**config.mk**
```make
export PLATFORM = ihp-sg13g2
export DESIGN_NAME = bn_act_stream_flat
export DESIGN_NICKNAME = d
export VERILOG_FILES = /design/src/rtl/bn_act_stream_if.sv /design/src/rtl/bn_act_stream.sv /design/src/flat_wrapper.sv
export SDC_FILE = /design/constraint.sdc
export NUM_CORES = 2
export LEC_CHECK = 0
export ABC_CLOCK_PERIOD_IN_PS = 10700
export BUFFER_PORTS_ARGS = -buffer_cell sg13g2_buf_2
export CORE_ASPECT_RATIO = 1.2
export CORE_UTILIZATION = 37
export DETAILED_ROUTE_END_ITERATION = 8
export SLEW_MARGIN = 20
export SYNTH_ARGS = -nofsm -noshare
export SYNTH_HDL_FRONTEND = slang
export SYNTH_SLANG_ARGS = --single-unit
export TNS_END_PERCENT = 50
```
**constraint.sdc**
```tcl
create_clock -name clk -period 10.7 [get_ports clk]
set_clock_uncertainty 0.2 [all_clocks]
set_input_delay 0.535 -clock clk [delete_from_list [all_inputs] [get_ports clk]]
set_output_delay 0.535 -clock clk [all_outputs]
set_load 0.1 [all_outputs]
```
**src/rtl/bn_act_stream_if.sv**
```systemverilog
// Stream, coefficient-write and result bundle for bn_act_stream.
// The DUT takes the slave modport; the feeding/consuming side takes the master modport.
interface bn_act_stream_if #(
    parameter int unsigned NO_CH   = 4,
    parameter int unsigned BW_IN   = 12,
    parameter int unsigned BW_A    = 12,
    parameter int unsigned BW_B    = 16,
    parameter int unsigned BW_OUT  = 12,
    parameter int unsigned NO_SETS = 4
);
    localparam int unsigned SET_W = (NO_SETS > 1) ? $clog2(NO_SETS) : 1;
    localparam int unsigned CH_W  = (NO_CH > 1) ? $clog2(NO_CH) : 1;

    logic                      in_vld;
    logic                      in_rdy;
    logic [NO_CH*BW_IN-1:0]    data_in;
    logic [SET_W-1:0]          set_sel;
    logic [1:0]                act_mode;
    logic                      coef_we;
    logic [SET_W-1:0]          coef_set;
    logic [CH_W-1:0]           coef_ch;
    logic [BW_A-1:0]           coef_a;
    logic [BW_B-1:0]           coef_b;
    logic                      out_vld;
    logic                      out_rdy;
    logic [NO_CH*BW_OUT-1:0]   data_out;
    logic [NO_CH-1:0]          sat_out;

    modport slave (
        input  in_vld, data_in, set_sel, act_mode,
        input  coef_we, coef_set, coef_ch, coef_a, coef_b,
        input  out_rdy,
        output in_rdy, out_vld, data_out, sat_out
    );

    modport master (
        output in_vld, data_in, set_sel, act_mode,
        output coef_we, coef_set, coef_ch, coef_a, coef_b,
        output out_rdy,
        input  in_rdy, out_vld, data_out, sat_out
    );
endinterface

```
**src/rtl/bn_act_stream.sv**
```systemverilog
// Per-channel batch-norm scale/bias with selectable activation and output saturation,
// four-stage valid/ready pipeline with banked coefficient store.
module bn_act_stream #(
    parameter int unsigned NO_CH      = 4,
    parameter int unsigned BW_IN      = 12,
    parameter int unsigned BW_A       = 12,
    parameter int unsigned BW_B       = 16,
    parameter int unsigned BW_OUT     = 12,
    parameter int unsigned R_SHIFT    = 6,
    parameter int unsigned ROUND      = 1,
    parameter int unsigned NO_SETS    = 4,
    parameter int          MAXVAL     = 255,
    parameter int unsigned LEAK_SHIFT = 3
) (
    input  logic              clk,
    input  logic              rst,
    bn_act_stream_if.slave    bus
);
    localparam int unsigned SET_W = (NO_SETS > 1) ? $clog2(NO_SETS) : 1;
    localparam int unsigned BW_P  = BW_IN + BW_A;
    localparam int unsigned BW_S  = ((BW_P > BW_B) ? BW_P : BW_B) + 1;

    localparam logic signed [BW_S-1:0] RND_C   = (ROUND != 0) ? (BW_S'(1) <<< (R_SHIFT - 1)) : BW_S'(0);
    localparam logic signed [BW_S-1:0] OUT_HI  = BW_S'((64'sd1 <<< (BW_OUT - 1)) - 64'sd1);
    localparam logic signed [BW_S-1:0] OUT_LO  = ~OUT_HI;
    localparam logic signed [BW_S-1:0] CLIP_HI = BW_S'(MAXVAL);

    logic signed [BW_A-1:0]   r_mem_a [NO_SETS][NO_CH];
    logic signed [BW_B-1:0]   r_mem_b [NO_SETS][NO_CH];

    logic                     w_adv;
    logic                     w_acc;
    logic                     w_wr_ok;
    logic [SET_W-1:0]         w_rd_set;

    logic                     r1_vld, r2_vld, r3_vld, r_out_vld;
    logic [1:0]               r1_mode, r2_mode, r3_mode;
    logic signed [BW_IN-1:0]  r1_x [NO_CH];
    logic signed [BW_A-1:0]   r1_a [NO_CH];
    logic signed [BW_B-1:0]   r1_b [NO_CH];
    logic signed [BW_P-1:0]   r2_p [NO_CH];
    logic signed [BW_B-1:0]   r2_b [NO_CH];
    logic signed [BW_S-1:0]   r3_s [NO_CH];

    logic signed [BW_S-1:0]   w_y   [NO_CH];
    logic signed [BW_S-1:0]   w_act [NO_CH];
    logic [BW_OUT-1:0]        w_res [NO_CH];
    logic [NO_CH-1:0]         w_sat;

    logic [NO_CH*BW_OUT-1:0]  r_data_out;
    logic [NO_CH-1:0]         r_sat_out;

    // One global advance: the whole pipe moves unless the output register is full and blocked.
    assign w_adv        = ~r_out_vld | bus.out_rdy;
    assign w_acc        = bus.in_vld & w_adv;
    assign bus.in_rdy   = w_adv;
    assign bus.out_vld  = r_out_vld;
    assign bus.data_out = r_data_out;
    assign bus.sat_out  = r_sat_out;

    assign w_wr_ok  = (32'(bus.coef_set) < NO_SETS) && (32'(bus.coef_ch) < NO_CH);
    assign w_rd_set = (32'(bus.set_sel) < NO_SETS) ? bus.set_sel : '0;

    // Coefficient store: not reset, written every cycle regardless of stalls.
    always_ff @(posedge clk) begin
        if (bus.coef_we && w_wr_ok) begin
            r_mem_a[bus.coef_set][bus.coef_ch] <= bus.coef_a;
            r_mem_b[bus.coef_set][bus.coef_ch] <= bus.coef_b;
        end
    end

    always_ff @(posedge clk) begin
        if (rst) begin
            r1_vld     <= 1'b0;
            r2_vld     <= 1'b0;
            r3_vld     <= 1'b0;
            r_out_vld  <= 1'b0;
            r_data_out <= '0;
            r_sat_out  <= '0;
        end else if (w_adv) begin
            r1_vld    <= w_acc;
            r2_vld    <= r1_vld;
            r3_vld    <= r2_vld;
            r_out_vld <= r3_vld;
            if (r3_vld) begin
                for (int unsigned i = 0; i < NO_CH; i++) begin
                    r_data_out[i*BW_OUT +: BW_OUT] <= w_res[i];
                end
                r_sat_out <= w_sat;
            end
        end
    end

    // Datapath stages S1..S3; the coef read happens at acceptance so later writes never leak in.
    always_ff @(posedge clk) begin
        if (w_adv) begin
            r1_mode <= bus.act_mode;
            r2_mode <= r1_mode;
            r3_mode <= r2_mode;
            for (int unsigned i = 0; i < NO_CH; i++) begin
                r1_x[i] <= bus.data_in[i*BW_IN +: BW_IN];
                r1_a[i] <= r_mem_a[w_rd_set][i];
                r1_b[i] <= r_mem_b[w_rd_set][i];
                r2_p[i] <= BW_P'(r1_a[i]) * BW_P'(r1_x[i]);
                r2_b[i] <= r1_b[i];
                r3_s[i] <= BW_S'(r2_p[i]) + BW_S'(r2_b[i]) + RND_C;
            end
        end
    end

    // S4: floor shift, activation, then output clamp with saturation flag.
    always_comb begin
        w_sat = '0;
        for (int unsigned i = 0; i < NO_CH; i++) begin
            w_y[i]   = r3_s[i] >>> R_SHIFT;
            w_act[i] = w_y[i];
            w_res[i] = '0;
            case (r3_mode)
                2'd1: if (w_y[i][BW_S-1]) w_act[i] = '0;
                2'd2: begin
                    if (w_y[i][BW_S-1])        w_act[i] = '0;
                    else if (w_y[i] > CLIP_HI) w_act[i] = CLIP_HI;
                end
                2'd3: if (w_y[i][BW_S-1]) w_act[i] = w_y[i] >>> LEAK_SHIFT;
                default: ;
            endcase
            if (w_act[i] > OUT_HI) begin
                w_res[i] = BW_OUT'(OUT_HI);
                w_sat[i] = 1'b1;
            end else if (w_act[i] < OUT_LO) begin
                w_res[i] = BW_OUT'(OUT_LO);
                w_sat[i] = 1'b1;
            end else begin
                w_res[i] = BW_OUT'(w_act[i]);
            end
        end
    end
endmodule

```
**src/flat_wrapper.sv**
```systemverilog
// flat-port wrapper written by rule: the top's interface ports become plain ports
module bn_act_stream_flat 
#(
    parameter int unsigned NO_CH      = 4,
    parameter int unsigned BW_IN      = 12,
    parameter int unsigned BW_A       = 12,
    parameter int unsigned BW_B       = 16,
    parameter int unsigned BW_OUT     = 12,
    parameter int unsigned R_SHIFT    = 6,
    parameter int unsigned ROUND      = 1,
    parameter int unsigned NO_SETS    = 4,
    parameter int          MAXVAL     = 255,
    parameter int unsigned LEAK_SHIFT = 3
)
  (clk, rst, bus_in_vld, bus_data_in, bus_set_sel, bus_act_mode, bus_coef_we, bus_coef_set, bus_coef_ch, bus_coef_a, bus_coef_b, bus_out_rdy, bus_in_rdy, bus_out_vld, bus_data_out, bus_sat_out);
  bn_act_stream_if #(.NO_CH(NO_CH), .BW_IN(BW_IN), .BW_A(BW_A), .BW_B(BW_B), .BW_OUT(BW_OUT), .NO_SETS(NO_SETS)) bus_i ();
  input  logic clk;
  input  logic rst;
  input wire logic [$bits(bus_i.in_vld)-1:0] bus_in_vld;
  input wire logic [$bits(bus_i.data_in)-1:0] bus_data_in;
  input wire logic [$bits(bus_i.set_sel)-1:0] bus_set_sel;
  input wire logic [$bits(bus_i.act_mode)-1:0] bus_act_mode;
  input wire logic [$bits(bus_i.coef_we)-1:0] bus_coef_we;
  input wire logic [$bits(bus_i.coef_set)-1:0] bus_coef_set;
  input wire logic [$bits(bus_i.coef_ch)-1:0] bus_coef_ch;
  input wire logic [$bits(bus_i.coef_a)-1:0] bus_coef_a;
  input wire logic [$bits(bus_i.coef_b)-1:0] bus_coef_b;
  input wire logic [$bits(bus_i.out_rdy)-1:0] bus_out_rdy;
  output wire logic [$bits(bus_i.in_rdy)-1:0] bus_in_rdy;
  output wire logic [$bits(bus_i.out_vld)-1:0] bus_out_vld;
  output wire logic [$bits(bus_i.data_out)-1:0] bus_data_out;
  output wire logic [$bits(bus_i.sat_out)-1:0] bus_sat_out;
  assign bus_i.in_vld = bus_in_vld;
  assign bus_i.data_in = bus_data_in;
  assign bus_i.set_sel = bus_set_sel;
  assign bus_i.act_mode = bus_act_mode;
  assign bus_i.coef_we = bus_coef_we;
  assign bus_i.coef_set = bus_coef_set;
  assign bus_i.coef_ch = bus_coef_ch;
  assign bus_i.coef_a = bus_coef_a;
  assign bus_i.coef_b = bus_coef_b;
  assign bus_i.out_rdy = bus_out_rdy;
  assign bus_in_rdy = bus_i.in_rdy;
  assign bus_out_vld = bus_i.out_vld;
  assign bus_data_out = bus_i.data_out;
  assign bus_sat_out = bus_i.sat_out;
  bn_act_stream #(.NO_CH(NO_CH), .BW_IN(BW_IN), .BW_A(BW_A), .BW_B(BW_B), .BW_OUT(BW_OUT), .R_SHIFT(R_SHIFT), .ROUND(ROUND), .NO_SETS(NO_SETS), .MAXVAL(MAXVAL), .LEAK_SHIFT(LEAK_SHIFT)) u_core (.clk(clk), .rst(rst), .bus(bus_i));
endmodule
```
Word level (Yosys, flattened, before mapping)
Memories as Yosys holds them, arrays and structs flattened.
Index checks and enable logic that the tools add are counted.
{"block": "totals", "ramBits": 868, "mem_count": 8, "regBits": 62, "elab_cells": 97}
{"name": "u_core.r_mem_b", "words": 4, "width": 64, "rd": 1, "rd_ports_with_merged_regs": 0, "wr": 1, "line": "bn_act_stream.sv:29", "rtl": "logic signed [BW_B-1:0] r_mem_b [NO_SETS][NO_CH];"}
{"name": "u_core.r_mem_a", "words": 4, "width": 48, "rd": 1, "rd_ports_with_merged_regs": 0, "wr": 1, "line": "bn_act_stream.sv:28", "rtl": "logic signed [BW_A-1:0] r_mem_a [NO_SETS][NO_CH];"}
{"name": "u_core.r3_s", "words": 4, "width": 25, "rd": 4, "rd_ports_with_merged_regs": 0, "wr": 4, "line": "bn_act_stream.sv:43", "rtl": "logic signed [BW_S-1:0] r3_s [NO_CH];"}
{"name": "u_core.r2_p", "words": 4, "width": 24, "rd": 4, "rd_ports_with_merged_regs": 0, "wr": 4, "line": "bn_act_stream.sv:41", "rtl": "logic signed [BW_P-1:0] r2_p [NO_CH];"}
{"name": "u_core.r1_b", "words": 4, "width": 16, "rd": 4, "rd_ports_with_merged_regs": 0, "wr": 4, "line": "bn_act_stream.sv:40", "rtl": "logic signed [BW_B-1:0] r1_b [NO_CH];"}
{"name": "u_core.r2_b", "words": 4, "width": 16, "rd": 4, "rd_ports_with_merged_regs": 0, "wr": 4, "line": "bn_act_stream.sv:42", "rtl": "logic signed [BW_B-1:0] r2_b [NO_CH];"}
{"name": "+2 memories"}
{"block": "op_classes", "eq_ne": 3, "reduce_logical": 2, "mux": 45, "mul": 4, "n_addsub": 8, "bitwise": 4, "n_lt_le_gt_ge": 14}
{"operator": "$pmux W25 S3", "n": 4}
{"operator": "$mux W18", "n": 12}
{"operator": "$mux W12", "n": 9}
{"operator": "$add A24 B16 Y25", "n": 4}
{"operator": "$add A25 B7 Y25 const B", "n": 4}
{"operator": "$gt A25 B12 Y1 const B", "n": 4}
{"operator": "$lt A25 B12 Y1 const B", "n": 4}
{"operator": "$mux W25", "n": 4}
{"operator": "$mul A12 B12 Y24", "n": 4}
{"operator": "$gt A19 B9 Y1 const B", "n": 4}
{"operator": "$mux W64", "n": 1}
{"operator": "$mux W48", "n": 1}
{"operator": "$demux W16 S2", "n": 1}
{"operator": "$demux W12 S2", "n": 1}
{"operator": "$mux W16", "n": 1}
{"operator": "$mux W1", "n": 11}
{"operator": "$eq A2 B2 Y1 const B", "n": 2}
{"operator": "$ge A3 B3 Y1 const B", "n": 1}
{"operator": "$lt A3 B1 Y1 const B", "n": 1}
{"operator": "$not A2 Y3", "n": 1}
{"operator": "$eq A2 B1 Y1 const B", "n": 1}
{"operator": "$reduce_and A2 Y1", "n": 1}
{"operator": "$and A1 B1 Y1", "n": 1}
{"operator": "$logic_and A1 B1 Y1", "n": 1}
{"operator": "other kinds (2)", "n": 2}

Depth between registers and ports, before layout
An unclocked memory read counts as a cell.
{"block": "depth", "ltp_word": 8, "ltp_mapped": 34, "mapped_depth_nobuf": 24}

Least setup slack after synthesis
OpenSTA, ideal clock, no wires.
{"block": "synth_timing", "path_kind": "flip-flop to flip-flop", "from": "mem u_core.r1_x[3][4]", "to": "mem u_core.r2_p[3][23] in the netlist's numbering", "n_path_buf": 7, "required_ps": 10379, "setup_slack_ps": 7003, "stages_incl_launch_ff": 32, "arrival_time_ps": 3376, "path_cell_list": "dfrbpq_1 > buf_16 > buf_2 > nand4_1 > o21ai_1 > buf_1 > xor2_1 > xnor2_1 > xnor2_1 > xor2_1 > buf_2 > a221oi_1 > nor4_1 > and4_1 > or2_1 > buf_2 > nor2_1 > nor3_1 > nor4_2 > o21ai_1 > nand4_1 > and2_2 > buf_8 > a221oi_1 > nor3_2 > a21o_2 > a21o_2 > buf_8 > nor2_2 > o21ai_1 > xnor2_1 > a21oi_2"}
{"item": "start: declaration", "line": "bn_act_stream.sv:38", "rtl": "logic signed [BW_IN-1:0] r1_x [NO_CH];"}
{"item": "end: declaration", "line": "bn_act_stream.sv:41"}

==> impl_metrics.xml <==
<?xml version="1.0" encoding="UTF-8"?>
<metrics>
  <group name="run_status">
    <metric name="status" unit="">finished, violations left</metric>
    <metric name="violated_checks" unit="">max-fanout violations</metric>
  </group>
  <group name="die">
    <metric name="core_area" unit="um2">353000</metric>
    <metric name="initial_utilization" unit="%">37.1</metric>
    <metric name="floorplan.tapcells" unit="">0</metric>
    <metric name="die_w" unit="um">578</metric>
    <metric name="die_outline_area" unit="um2">397000</metric>
    <metric name="number_of_top_level_pins" unit="">143</metric>
    <metric name="die_h" unit="um">687</metric>
    <metric name="core.rowCount" unit="">172</metric>
  </group>
  <group name="cells_and_area">
    <metric name="area_growth" unit="%">8.22</metric>
    <metric name="postLayoutCoreUtil" unit="%">40.2</metric>
    <metric name="drive_above_1_share" unit="%">3.65</metric>
    <metric name="post-route-cell-area" unit="um2">142000</metric>
    <metric name="design.final.nets" unit="">9664</metric>
  </group>
  <group name="critical_path">
    <metric name="worst-path-max-fanout" unit="">8</metric>
    <metric name="critical_path.startpoint_type" unit="">register</metric>
    <metric name="max_stage_delay" unit="ns">0.35</metric>
    <metric name="path_class" unit="">reg -&gt; reg</metric>
    <metric name="setup.worst_path.end_class" unit="">register</metric>
    <metric name="crit_required" unit="ns">10.79</metric>
    <metric name="critPathTopFamily" unit="">XOR/XNOR gates</metric>
    <metric name="crit_top_cell" unit="">xnor2_1</metric>
    <metric name="critPathArrivalTime" unit="ns">4.69</metric>
    <metric name="cp.buffers_inverters" unit="">3</metric>
    <metric name="path_depth" unit="">26</metric>
    <metric name="critical-path-slowest-cell" unit="">a221oi_1</metric>
    <metric name="r2r_slack" unit="ns">6.10</metric>
    <metric name="timing.reg2reg.worst_path_depth" unit="">26</metric>
  </group>
  <group name="grt">
    <metric name="grt_antenna_before_repair" unit="">0</metric>
    <metric name="first_pass_grt_wire_length" unit="mm">395</metric>
    <metric name="grt_start_max_net_pins" unit="">17</metric>
    <metric name="globalRouteOverflowTotal" unit="">0</metric>
    <metric name="gr-usage-all-layers" unit="%">8.11</metric>
    <metric name="first_global_vias" unit="">58000</metric>
  </group>
  <group name="synthesis">
    <metric name="synth_top_cells_by_count" unit="">1192 x nand2_1, 960 x xnor2_1, 906 x dfrbpq_1, 852 x buf_1, 822 x o21ai_1</metric>
    <metric name="synth-seq-area-share" unit="%">33.9</metric>
    <metric name="synth.ff_latch_count" unit="">906</metric>
    <metric name="synthDominantAreaCellType" unit="">dfrbpq_1</metric>
    <metric name="synth_top_area_share" unit="%">33.9</metric>
    <metric name="synth_most_common_cell" unit="">nand2_1</metric>
    <metric name="yosys-top-cells-area" unit="">dfrbpq_1 34%, xnor2_1 11%, mux2_1 9.3%</metric>
    <metric name="syn_inst" unit="">8866</metric>
    <metric name="ys.flop_type" unit="">dfrbpq_1</metric>
    <metric name="synthesis.area_per_instance" unit="um2">14.8</metric>
    <metric name="synthesis.yosys.warnings" unit="">1</metric>
    <metric name="yosysUniqueCellTypes" unit="">41</metric>
    <metric name="post_synthesis_instance_area" unit="um2">131000</metric>
  </group>
  <group name="sta">
    <metric name="min_period_over_period" unit="%">43.0</metric>
    <metric name="slew_violations" unit="">0</metric>
    <metric name="drv_fanout" unit="">1</metric>
    <metric name="hold_slack" unit="ns">0.0870</metric>
    <metric name="hold_violations" unit="">0</metric>
    <metric name="max_freq" unit="GHz">0.217</metric>
    <metric name="max_slew_margin" unit="%">61.9</metric>
    <metric name="report.final.setup_viol" unit="">0</metric>
    <metric name="rsz0062_at_grt" unit="">false</metric>
    <metric name="setup_tns" unit="ns">0</metric>
    <metric name="post_layout_minimum_cycle_time" unit="ns">4.60</metric>
    <metric name="tightest_slew" unit="ns">0.954</metric>
  </group>
  <group name="placement">
    <metric name="detailedPlacementHpwl" unit="mm">207</metric>
    <metric name="placement.cell_area" unit="um2">133000</metric>
    <metric name="place.port_buffers" unit="">142</metric>
    <metric name="gp_congestion" unit="">0.479</metric>
  </group>
  <group name="power_and_ir_drop">
    <metric name="peak_supply_drop" unit="V">0.0129</metric>
    <metric name="power_density" unit="nW/um2">155</metric>
    <metric name="p_total" unit="mW">22.0</metric>
    <metric name="power.static_leakage" unit="nW">14000</metric>
  </group>
  <group name="routing">
    <metric name="post_dr_vias_cell" unit="">6.13</metric>
    <metric name="routedWlPerCell" unit="um">26.7</metric>
    <metric name="drt-total-wl" unit="mm">256</metric>
    <metric name="total_via_count_after_detailed_routing" unit="">58800</metric>
    <metric name="post-route-drc-count" unit="">0</metric>
    <metric name="remaining_number_of_nets_flagged_by_the_antenna_check_after_routing" unit="">0</metric>
    <metric name="dr.pass1.iters" unit="">5</metric>
    <metric name="detail_route.iter0.violations" unit="">3376</metric>
  </group>
  <group name="clocking">
    <metric name="htreeDepth" unit="">5</metric>
    <metric name="cts_root_buf" unit="">buf_16</metric>
    <metric name="path_clk_slew" unit="ns">0.03</metric>
    <metric name="clk-insertion-delay-late" unit="ns">0.44</metric>
    <metric name="clock_buffers_created_by_tritoncts" unit="">163</metric>
    <metric name="clkSinkCount" unit="">906</metric>
    <metric name="clock_tree_from_tritoncts" unit="">built</metric>
    <metric name="clock_tree.buffer_depth" unit="">4</metric>
  </group>
  <group name="min_path">
    <metric name="hold_path.class" unit="">reg -&gt; reg</metric>
    <metric name="min_delay_path_depth" unit="">2</metric>
  </group>
  <group name="job">
    <metric name="cap_viol_max_count" unit="">0</metric>
  </group>
</metrics>
==> per-stage QoR <==
stage / setup WS (ns) / cells
after floorplan: 7.00 / 9771
after global placement: 6.25 / 9355
after detailed placement: 6.15 / 9355
after CTS: 6.15 / 9586
after global routing: 5.69 / 9590
final: 6.10 / 9591
==> placed cells by master, fill, tap and decap left out, types with 33 or more instances in the layout <==
cell type,n
nand2_1,1192
xnor2_1,960
dfrbpq_1,906
tiehi,906
o21ai_1,822
mux2_1,670
buf_1,580
nor2_1,518
a21oi_1,462
xor2_1,297
a22oi_1,216
inv_1,215
and2_1,193
buf_16,177
or2_1,173
nand2b_1,157
a21o_1,146
buf_2,142
nor3_1,124
mux4_1,112
nand3_1,108
a221oi_1,95
nand4_1,93
nor2b_1,92
dlygate4sd3_1,55
and3_1,33
or3_1,33
==> sequential cells by signal, summed over array words and instances (netlist names), 4 cells and up <==
signal               count
u_core.r2_b             64
u_core.r1_a             48
u_core.r2_p             96
u_core.bus.data_out     48
u_core.r_mem_b         256
u_core.r1_b             64
u_core.r1_x             48
u_core.r_mem_a         192
u_core.r3_s             76
u_core.bus.sat_out       4
==> tightest hold or removal path: cells and delay by family, from the launching register on <==
family,cells,cell delay [ns]
AOI/OAI and AO/OA,1,0.04
DFF,1,0.17
and+or+nand+nor,1,0.03
==> cells by family (layout without fill, tap and decap cells) <==
logic type / after synthesis / in the layout / share of synthesized area (%)
flops: 906 / 906 / 33.9
compound gates: 1748 / 1748 / 13.2
simple gates: 2819 / 2819 / 17.7
mux: 782 / 782 / 12.5
xor+xnor: 1257 / 1257 / 13.9
other cells: 1 / 907 / 0.00554
buf+inv: 1353 / 1172 / 8.71
==> layout make-up <==
type	count	area (um2)
Antenna cell	1	5.44
Clock buffer	177	8030
Clock inverter	3	21.8
Fill cell	21700	211000
Inverter	215	1170
Multi-Input combinational cell	6606	75300
Sequential cell	906	44400
Tie cell	906	6580
Timing Repair Buffer	777	6400
==> timing repair <==
| action | in CTS | in global routing |
|---|---|---|
| hold buffers | 51 | 4 |
| gates resized for setup | 0 | 0 |
| setup buffers | 0 | 0 |
| hold endpoints to repair | 61 | 4 |
==> power by group <==
part,internal [mW],switching (mW),total [mW]
clock,2.41,1.15,3.56
combinational,5.10,6.64,11.7
sequential,6.17,0.537,6.70
total,13.7,8.33,22.0
==> final timing paths <==
path | startpoint | end
min | u_core.r1_b[1][6]$_DFFE_PP_ | u_core.r2_b[1][6]$_DFFE_PP_
min reg2reg | u_core.r1_b[1][6]$_DFFE_PP_ | u_core.r2_b[1][6]$_DFFE_PP_
max | u_core.r1_a[3][2]$_DFFE_PP_ | u_core.r2_p[3][23]$_DFFE_PP_
max reg2reg | u_core.r1_a[3][2]$_DFFE_PP_ | u_core.r2_p[3][23]$_DFFE_PP_
==> layer usage <==
metal	track usage, %	routed length [um]	vias up
Metal1	-	-	30800
Metal2	20.1	136000	26500
Metal3	12.8	111000	1471
Metal4	0.148	8990	18
Metal5	0	135	-
Power figures use the tool's default switching activity.
